`config.mk`:
```
export PLATFORM = asap7
export DESIGN_NAME = exec_unit_mc
export DESIGN_NICKNAME = d
export VERILOG_FILES = /design/src/rtl/exec_pkg.sv /design/src/rtl/exec_unit_mc_iter_muldiv.sv /design/src/rtl/exec_unit_mc.sv
export SDC_FILE = /design/constraint.sdc
export NUM_CORES = 2
export LEC_CHECK = 0
export ABC_AREA = 1
export BUFFER_PORTS_ARGS = -buffer_cell BUFx2_ASAP7_75t_R
export CAP_MARGIN = 20
export CORE_ASPECT_RATIO = 1.1
export CORE_MARGIN = 1
export CORE_UTILIZATION = 25
export CORNER = BC
export CTS_BUF_LIST = BUFx2_ASAP7_75t_R
export DETAILED_ROUTE_END_ITERATION = 16
export GPL_TIMING_DRIVEN = 0
export PLACE_DENSITY = 0.49
export SYNTH_ARGS = -nofsm -noshare
export SYNTH_HDL_FRONTEND = slang
export SYNTH_SLANG_ARGS = --single-unit
```
`constraint.sdc`:
```
# times in ps, capacitances in fF
create_clock -name i_Clk -period 593 [get_ports i_Clk]
set_clock_uncertainty 5 [all_clocks]
set_input_delay 29.65 -clock i_Clk [delete_from_list [all_inputs] [get_ports i_Clk]]
set_output_delay 29.65 -clock i_Clk [all_outputs]
set_load 2 [all_outputs]
```
`src/rtl/exec_pkg.sv`:
```
// Shared opcodes, condition-code bit positions and state encodings for the
// VeSPA execute stage.
package exec_pkg;

  localparam logic [3:0] OP_ADD  = 4'd0;
  localparam logic [3:0] OP_SUB  = 4'd1;
  localparam logic [3:0] OP_AND  = 4'd2;
  localparam logic [3:0] OP_OR   = 4'd3;
  localparam logic [3:0] OP_XOR  = 4'd4;
  localparam logic [3:0] OP_NOT  = 4'd5;
  localparam logic [3:0] OP_MOV  = 4'd6;
  localparam logic [3:0] OP_SHL  = 4'd7;
  localparam logic [3:0] OP_SHR  = 4'd8;
  localparam logic [3:0] OP_MUL  = 4'd9;
  localparam logic [3:0] OP_DIVU = 4'd10;
  localparam logic [3:0] OP_REMU = 4'd11;

  localparam int CC_C = 3;
  localparam int CC_Z = 2;
  localparam int CC_N = 1;
  localparam int CC_V = 0;

  typedef enum logic [1:0] {
    ST_IDLE,
    ST_MUL,
    ST_DIV,
    ST_DONE
  } state_t;

  typedef enum logic [1:0] {
    MD_MUL,
    MD_DIVU,
    MD_REMU
  } mdMode_t;

  function automatic logic isMulDiv(input logic [3:0] op);
    return (op == OP_MUL) || (op == OP_DIVU) || (op == OP_REMU);
  endfunction

endpackage

```
`src/rtl/exec_unit_mc_iter_muldiv.sv`:
```
// Iterative shift-add multiplier and restoring divider, one bit per cycle.
// hiReg/loReg hold {product high, product low} or {remainder, quotient}.
module iter_muldiv
  import exec_pkg::*;
#(
  parameter int DATA_W = 32
) (
  input  logic              i_Clk,
  input  logic              i_Rst,
  input  logic              i_Abort,
  input  logic              i_Start,
  input  mdMode_t           i_Mode,
  input  logic [DATA_W-1:0] i_Op1,
  input  logic [DATA_W-1:0] i_Op2,
  output logic              o_Done,
  output logic [DATA_W-1:0] o_Result,
  output logic              o_HiNonZero,
  output logic              o_DivZero
);

  localparam int CNT_W = $clog2(DATA_W + 1);

  mdMode_t           mode;
  logic [CNT_W-1:0]  cnt;
  logic [DATA_W-1:0] hiReg;
  logic [DATA_W-1:0] loReg;
  logic [DATA_W-1:0] opB;

  logic [DATA_W:0]   mulSum;
  logic [DATA_W:0]   divShift;
  logic [DATA_W:0]   divDiff;

  assign mulSum   = {1'b0, hiReg} + (loReg[0] ? {1'b0, opB} : '0);
  assign divShift = {hiReg, loReg[DATA_W-1]};
  assign divDiff  = divShift - {1'b0, opB};

  // A zero divisor never borrows, so the quotient fills with ones and the
  // dividend shifts intact into the remainder without any special casing.
  // NOTE: state registers use non-blocking assignments so every register
  // samples pre-edge values regardless of statement order.
  always_ff @(posedge i_Clk or posedge i_Rst) begin
    if (i_Rst) begin
      mode  <= MD_MUL;
      cnt   <= '0;
      hiReg <= '0;
      loReg <= '0;
      opB   <= '0;
    end else if (i_Abort) begin
      cnt <= '0;
    end else if (i_Start) begin
      mode  <= i_Mode;
      cnt   <= CNT_W'(DATA_W);
      hiReg <= '0;
      loReg <= i_Op1;
      opB   <= i_Op2;
    end else if (cnt != '0) begin
      cnt <= cnt - 1'b1;
      if (mode == MD_MUL) begin
        {hiReg, loReg} <= {mulSum, loReg[DATA_W-1:1]};
      end else if (!divDiff[DATA_W]) begin
        hiReg <= divDiff[DATA_W-1:0];
        loReg <= {loReg[DATA_W-2:0], 1'b1};
      end else begin
        hiReg <= divShift[DATA_W-1:0];
        loReg <= {loReg[DATA_W-2:0], 1'b0};
      end
    end
  end

  assign o_Done      = (cnt == CNT_W'(1));
  assign o_Result    = (mode == MD_REMU) ? hiReg : loReg;
  assign o_HiNonZero = |hiReg;
  assign o_DivZero   = (opB == '0);

endmodule

```
`src/rtl/exec_unit_mc.sv`:
```
// Multi-cycle execute unit: operand forwarding, single-cycle ALU, iterative
// mul/div, valid/ready handshake towards decode and MEM.
module exec_unit_mc
  import exec_pkg::*;
#(
  parameter  int DATA_W   = 32,
  parameter  int FWD_SRCS = 3,
  localparam int SEL_W    = $clog2(FWD_SRCS + 1)
) (
  input  logic                       i_Clk,
  input  logic                       i_Rst,
  input  logic                       i_Flush,
  input  logic                       i_Valid,
  output logic                       o_Ready,
  input  logic [3:0]                 i_AluCtrl,
  input  logic                       i_Op2Sel,
  input  logic                       i_UpdateCondCodes,
  input  logic [DATA_W-1:0]          i_R1Out,
  input  logic [DATA_W-1:0]          i_R2Out,
  input  logic [FWD_SRCS*DATA_W-1:0] i_FwdBus,
  input  logic [SEL_W-1:0]           i_FwdSel1,
  input  logic [SEL_W-1:0]           i_FwdSel2,
  input  logic [DATA_W-1:0]          i_Imm,
  output logic                       o_Valid,
  input  logic                       i_Ready,
  output logic [DATA_W-1:0]          o_Result,
  output logic [DATA_W-1:0]          o_Op2,
  output logic [3:0]                 o_CondCodes,
  output logic                       o_Busy
);

  localparam int SH_W = $clog2(DATA_W);

  state_t            state;
  logic              isMulLat;
  logic              uccLat;
  logic [DATA_W-1:0] op2Lat;

  logic [DATA_W-1:0] opA;
  logic [DATA_W-1:0] opTwo;
  logic [DATA_W-1:0] opB;
  logic [SH_W-1:0]   shAmt;
  logic [DATA_W-1:0] aluRes;
  logic              aluC;
  logic              aluV;

  logic              accept;
  logic              loadEn;
  logic [DATA_W-1:0] ldRes;
  logic [DATA_W-1:0] ldOp2;
  logic              ldUcc;
  logic              ldC;
  logic              ldV;
  logic [3:0]        ldCc;

  mdMode_t           mdMode;
  logic              mdStart;
  logic              mdDone;
  logic [DATA_W-1:0] mdResult;
  logic              mdHiNonZero;
  logic              mdDivZero;

  // Selects beyond the last forwarding source fall back to the register file.
  function automatic logic [DATA_W-1:0] selOperand(
    input logic [SEL_W-1:0]           sel,
    input logic [DATA_W-1:0]          regVal,
    input logic [FWD_SRCS*DATA_W-1:0] fwdBus
  );
    logic [DATA_W-1:0] val;
    val = regVal;
    for (int k = 0; k < FWD_SRCS; k++) begin
      if (int'(sel) == k + 1) val = fwdBus[k*DATA_W +: DATA_W];
    end
    return val;
  endfunction

  assign opA   = selOperand(i_FwdSel1, i_R1Out, i_FwdBus);
  assign opTwo = selOperand(i_FwdSel2, i_R2Out, i_FwdBus);
  assign opB   = i_Op2Sel ? i_Imm : opTwo;
  assign shAmt = opB[SH_W-1:0];

  // NOTE: every always_comb output gets a default first so no path can
  // leave a value unassigned and infer a latch.
  always_comb begin
    aluRes = '0;
    aluC   = 1'b0;
    aluV   = 1'b0;
    case (i_AluCtrl)
      OP_ADD: begin
        {aluC, aluRes} = {1'b0, opA} + {1'b0, opB};
        aluV = (opA[DATA_W-1] == opB[DATA_W-1]) && (aluRes[DATA_W-1] != opA[DATA_W-1]);
      end
      OP_SUB: begin
        {aluC, aluRes} = {1'b0, opA} + {1'b0, ~opB} + (DATA_W + 1)'(1);
        aluV = (opA[DATA_W-1] != opB[DATA_W-1]) && (aluRes[DATA_W-1] != opA[DATA_W-1]);
      end
      OP_AND: aluRes = opA & opB;
      OP_OR:  aluRes = opA | opB;
      OP_XOR: aluRes = opA ^ opB;
      OP_NOT: aluRes = ~opA;
      OP_MOV: aluRes = opB;
      OP_SHL: {aluC, aluRes} = {1'b0, opA} << shAmt;
      OP_SHR: {aluRes, aluC} = {opA, 1'b0} >> shAmt;
      default: aluRes = '0;
    endcase
  end

  assign o_Ready = (state == ST_IDLE) && (!o_Valid || i_Ready) && !i_Flush;
  assign o_Busy  = (state != ST_IDLE);
  assign accept  = i_Valid && o_Ready;
  assign mdStart = accept && isMulDiv(i_AluCtrl);
  assign mdMode  = (i_AluCtrl == OP_MUL)  ? MD_MUL  :
                   (i_AluCtrl == OP_DIVU) ? MD_DIVU : MD_REMU;
  assign loadEn  = !i_Flush &&
                   ((state == ST_DONE) || (accept && !isMulDiv(i_AluCtrl)));

  // Output-register payload: the finishing long op in DONE, otherwise the
  // single-cycle instruction being accepted.
  always_comb begin
    ldCc = '0;
    if (state == ST_DONE) begin
      ldRes = mdResult;
      ldOp2 = op2Lat;
      ldUcc = uccLat;
      ldC   = 1'b0;
      ldV   = isMulLat ? mdHiNonZero : mdDivZero;
    end else begin
      ldRes = aluRes;
      ldOp2 = opTwo;
      ldUcc = i_UpdateCondCodes && (i_AluCtrl <= OP_REMU);
      ldC   = aluC;
      ldV   = aluV;
    end
    ldCc[CC_C] = ldC;
    ldCc[CC_Z] = (ldRes == '0);
    ldCc[CC_N] = ldRes[DATA_W-1];
    ldCc[CC_V] = ldV;
  end

  always_ff @(posedge i_Clk or posedge i_Rst) begin
    if (i_Rst) begin
      state       <= ST_IDLE;
      isMulLat    <= 1'b0;
      uccLat      <= 1'b0;
      op2Lat      <= '0;
      o_Valid     <= 1'b0;
      o_Result    <= '0;
      o_Op2       <= '0;
      o_CondCodes <= '0;
    end else if (i_Flush) begin
      state   <= ST_IDLE;
      o_Valid <= 1'b0;
    end else begin
      if (o_Valid && i_Ready) o_Valid <= 1'b0;
      case (state)
        ST_IDLE: begin
          if (mdStart) begin
            state    <= (i_AluCtrl == OP_MUL) ? ST_MUL : ST_DIV;
            isMulLat <= (i_AluCtrl == OP_MUL);
            uccLat   <= i_UpdateCondCodes;
            op2Lat   <= opTwo;
          end
        end
        ST_MUL, ST_DIV: if (mdDone) state <= ST_DONE;
        ST_DONE:        state <= ST_IDLE;
        default:        state <= ST_IDLE;
      endcase
      if (loadEn) begin
        o_Valid  <= 1'b1;
        o_Result <= ldRes;
        o_Op2    <= ldOp2;
        if (ldUcc) o_CondCodes <= ldCc;
      end
    end
  end

  iter_muldiv #(.DATA_W(DATA_W)) u_muldiv (
    .i_Clk       (i_Clk),
    .i_Rst       (i_Rst),
    .i_Abort     (i_Flush),
    .i_Start     (mdStart),
    .i_Mode      (mdMode),
    .i_Op1       (opA),
    .i_Op2       (opB),
    .o_Done      (mdDone),
    .o_Result    (mdResult),
    .o_HiNonZero (mdHiNonZero),
    .o_DivZero   (mdDivZero)
  );

endmodule
```
==> results.md <==
* Unrepaired setup endpoints after global routing: no
* Largest family of logic cells by synthesized area: compound AO/OA/AOI/OAI gates
* FP Rows at 168
* DRT iter0 DRCs at 709
* Cell Pwr Density at 11050 nW/um^2
* Routed vias at 44860
* Fin Setup TNS at 0 ps
* Gates resized, CTS repair at 0
* Startpoint types: input port
* Adder-cell share of the synthesized area at 0.6069%
* Buffers added on ports at 273
* # IOs at about 280
* WS Path Type: input port to flip-flop
* Hold Slack at 8.150 ps
* Critical path arrival at 616 ps
* Area grow syn2layout at 14.23%
* Final nets at approximately 5400
* Seq cells post-synth at 209
* Most frequent CP cell: NAND2x1
* Hold Crit Class: input port to flip-flop
* Worst Min Path Start: i_Imm[5]
* Critical Path End Type: flip-flop
* Mapped cell area at 473.3 sq um
* Starting Density at 25.19%
* Postcts setup bufs at 0
* Fraction of registers with async set/reset at 100.0%
* H-tree depth at 2
* CTS tree: built
* Reg-to-Reg Start: u_muldiv.loReg[0]
* Congestion Overflow GR at 0
* Post-DR vias/cell at 7.955
* Top FF cell, synth: DFFASRHQNx1
* DRC at 0
* Outcome: complete, no violations
* Router iterations before antenna repair at 5
* CP startpoint: i_FwdSel1[0]
* Number of diodes at 0
* Fin crit period at 557.0 ps
* GRT Overall Usage at 11.40%
* Clock buffer depth at 3
* Worst-path clk slew at 19 ps
* Critical path's slowest cell: XOR2x2
* # clock sinks at 209
* Sequential cell area fraction in the yosys report at roughly 17%
* Simple-Gate Fraction of Synth Area at 30.11%
* Syn. warnings at 1
* Synthesized instance count at 4392
* Post-DP HPWL at 16930 um
* Fmax at 1795 MHz
* Tot Pwr at 5.974 mW
* Vias in the first global route at 38300
* Final hold vios at 0
* Slew HR at 46.61%
* Fraction of layout cells with a size suffix above 1 at 26.31%
* RePlAce Congestion at roughly 0.66
* Die W at roughly 43 um
* Syn Area/Cell at about 0.11 sq um
* Die Y at approximately 48 um
* Netlist cell types at 44
* Total CTS buffers at 42
* Post-CTS Hold Fix Bufs at 260
* CP required at 652 ps
* Slew Limit Fails at 0
* CP max FO at 10
* Worst-Skew Late Latency at between 80 and 90 ps
* Final period util at 93.93%
* CP max stage delay at 47 ps
* Die area at slightly above 2000 sq um
* MaxCap Viol Count at 0
* Fill cells at 9341
* Setup violations, final at 0
* Worst Max-Slew Pin Slew at roughly 170 ps
* Core area at around 1900 sq um
* Routed WL per cell at 3.614 um
* Antenna-violating nets left at 0
* Global-route wire length before repair at between 20000 and 30000 um
* Final WL at 20380 um
* Leak at 302.0 nW
* Xor/xnor share of the synthesized area at 4.510%
* Peak VDD IR at 0.003316 V
* Pin count of the biggest net entering global routing at between 40 and 50
* Post-synthesis compound-gate area fraction at between 30% and 40%
* Final Core Density at 28.78%
* Root Driver: BUFx2
critical path, delay by kind of cell:
| kind | cells | cell delay, ps |
|---|---|---|
| buffers and inverters | 5 | 95 |
| and+or+nand+nor | 14 | 233 |
| xor gates and xnor gates | 1 | 47 |
| AOI/OAI and AO/OA | 9 | 148 |
| adders and majority gates | 1 | 33 |
synthesized netlist by cell type (2+ instances only):
cell | n | area [sq um]
INVx1 | 540 | 23.62
FAx1 | 7 | 1.429
XNOR2x2 | 44 | 7.057
NAND2x1 | 484 | 42.34
AOI221x1 | 11 | 2.245
OR3x1 | 7 | 0.6124
OA211x2 | 37 | 4.316
OR4x1 | 16 | 1.633
XOR2x2 | 88 | 14.11
AOI22x1 | 10 | 1.458
MAJx2 | 11 | 1.443
NAND3x1 | 36 | 5.774
BUFx4f | 2 | 0.2333
AO22x1 | 7 | 0.9185
OA21x2 | 119 | 12.15
BUFx6f | 4 | 0.5832
OR2x2 | 31 | 2.712
AOI211x1 | 14 | 2.449
AND2x2 | 167 | 14.61
AO21x1 | 459 | 40.15
AOI21x1 | 531 | 61.94
INVx2 | 16 | 0.9331
AND4x1 | 10 | 1.021
BUFx3 | 26 | 2.274
OAI22x1 | 16 | 2.333
AND5x1 | 7 | 0.8165
AO221x1 | 7 | 1.021
BUFx2 | 197 | 14.36
NOR2x1 | 647 | 56.60
NOR3x1 | 39 | 6.255
OAI21x1 | 476 | 55.52
OR5x1 | 6 | 0.6998
NOR2x2 | 5 | 0.7290
NAND2x2 | 2 | 0.2916
AND3x1 | 96 | 8.398
DFFASRHQNx1 | 209 | 79.23
per-layer routing:
layer / part of all wire [%] / vias up / routed length [um] / global-route usage, %
M6: 0.015 / 0 / 3 / 0
M3: 51 / 3229 / 10310 / 24.67
M4: 11 / 403 / 2316 / 4.017
M2: 35 / 25340 / 7159 / 24.31
M5: 2.9 / 6 / 590 / 2.012
M7: 0 / - / 0 / 0
M1: - / 15880 / - / -
sequential cells by signal, summed over array words and instances (netlist names), 4 cells and up:
signal / flops
o_CondCodes: 4
o_Op2: 32
o_Result: 32
op2Lat: 32
u_muldiv.cnt: 6
u_muldiv.hiReg: 32
u_muldiv.loReg: 32
u_muldiv.opB: 32
path summary, 6_finish.rpt:
kind                                       to  slack (ps)  depth (start not counted)
min                           u_muldiv.opB[5]           8                          5
min reg2reg                         o_Op2[11]          33                          1
min in group asynchronous        o_Result[30]          12                          7
max reg2reg                u_muldiv.hiReg[28]          71                         24
max                            o_CondCodes[2]          36                         30
max in group asynchronous           o_Op2[10]         439                          9
stage by stage:
step | setup WS, ps | cell area [sq um] | std cells
after floorplan | 70.65 | 482.4 | 4600
after global placement | -58.28 | 514.6 | 5294
after detailed placement | -37.67 | 515.9 | 5298
after CTS | 51.45 | 540.0 | 5631
after global routing | 30.34 | 540.6 | 5639
final | 35.99 | 540.6 | 5639
final cells by class:
cell class	instances	area, sq um	area share (%)
Timing Repair Buffer	545	40.72	7.532
Tap cell	421	12.28	2.271
Multi-Input combinational cell	3394	351.7	65.05
Sequential cell	209	79.23	14.65
Clock buffer	57	4.155	0.7686
Inverter	557	24.67	4.563
Clock inverter	16	1.064	0.1969
Buffer	231	17.67	3.269
Tie cell	209	9.142	1.691
placed cells by master (no fill, tap or decap), types with 5 or more instances in the layout:
cell type    count
XOR2x2          88
AO21x1         459
BUFx2          795
OR4x1           16
AOI211x1        14
FAx1             7
OA211x2         37
NAND2x1        484
OR5x1            6
XNOR2x2         44
DFFASRHQNx1    209
MAJx2           11
NOR2x1         647
OAI21x1        476
NAND3x1         36
AND3x1          96
OAI22x1         16
AOI21x1        531
INVx2           28
OA21x2         119
AND2x2         167
AO22x1           7
AND5x1           7
NOR2x2           5
BUFx3           26
NOR3x1          39
AO221x1          7
AND4x1          10
OR3x1            7
AOI221x1        11
OR2x2           31
INVx1          539
AOI22x1         10
TIEHIx1        209
cell families after synthesis:
family,after synthesis
flip-flops,209
XOR/XNOR,133
AND/OR/NAND/NOR,1553
AO/OA/AOI/OAI,1690
other,1
buffers and inverters,788
adder cells (fa/ha/maj),18
report_power, final:
part | internal (mW) | switching [mW] | total [mW]
Combinational | 1.86 | 2.59 | 4.46
Sequential | 0.868 | 0.279 | 1.15
Clock | 0.136 | 0.235 | 0.371
Power figures use the tool's default switching activity.
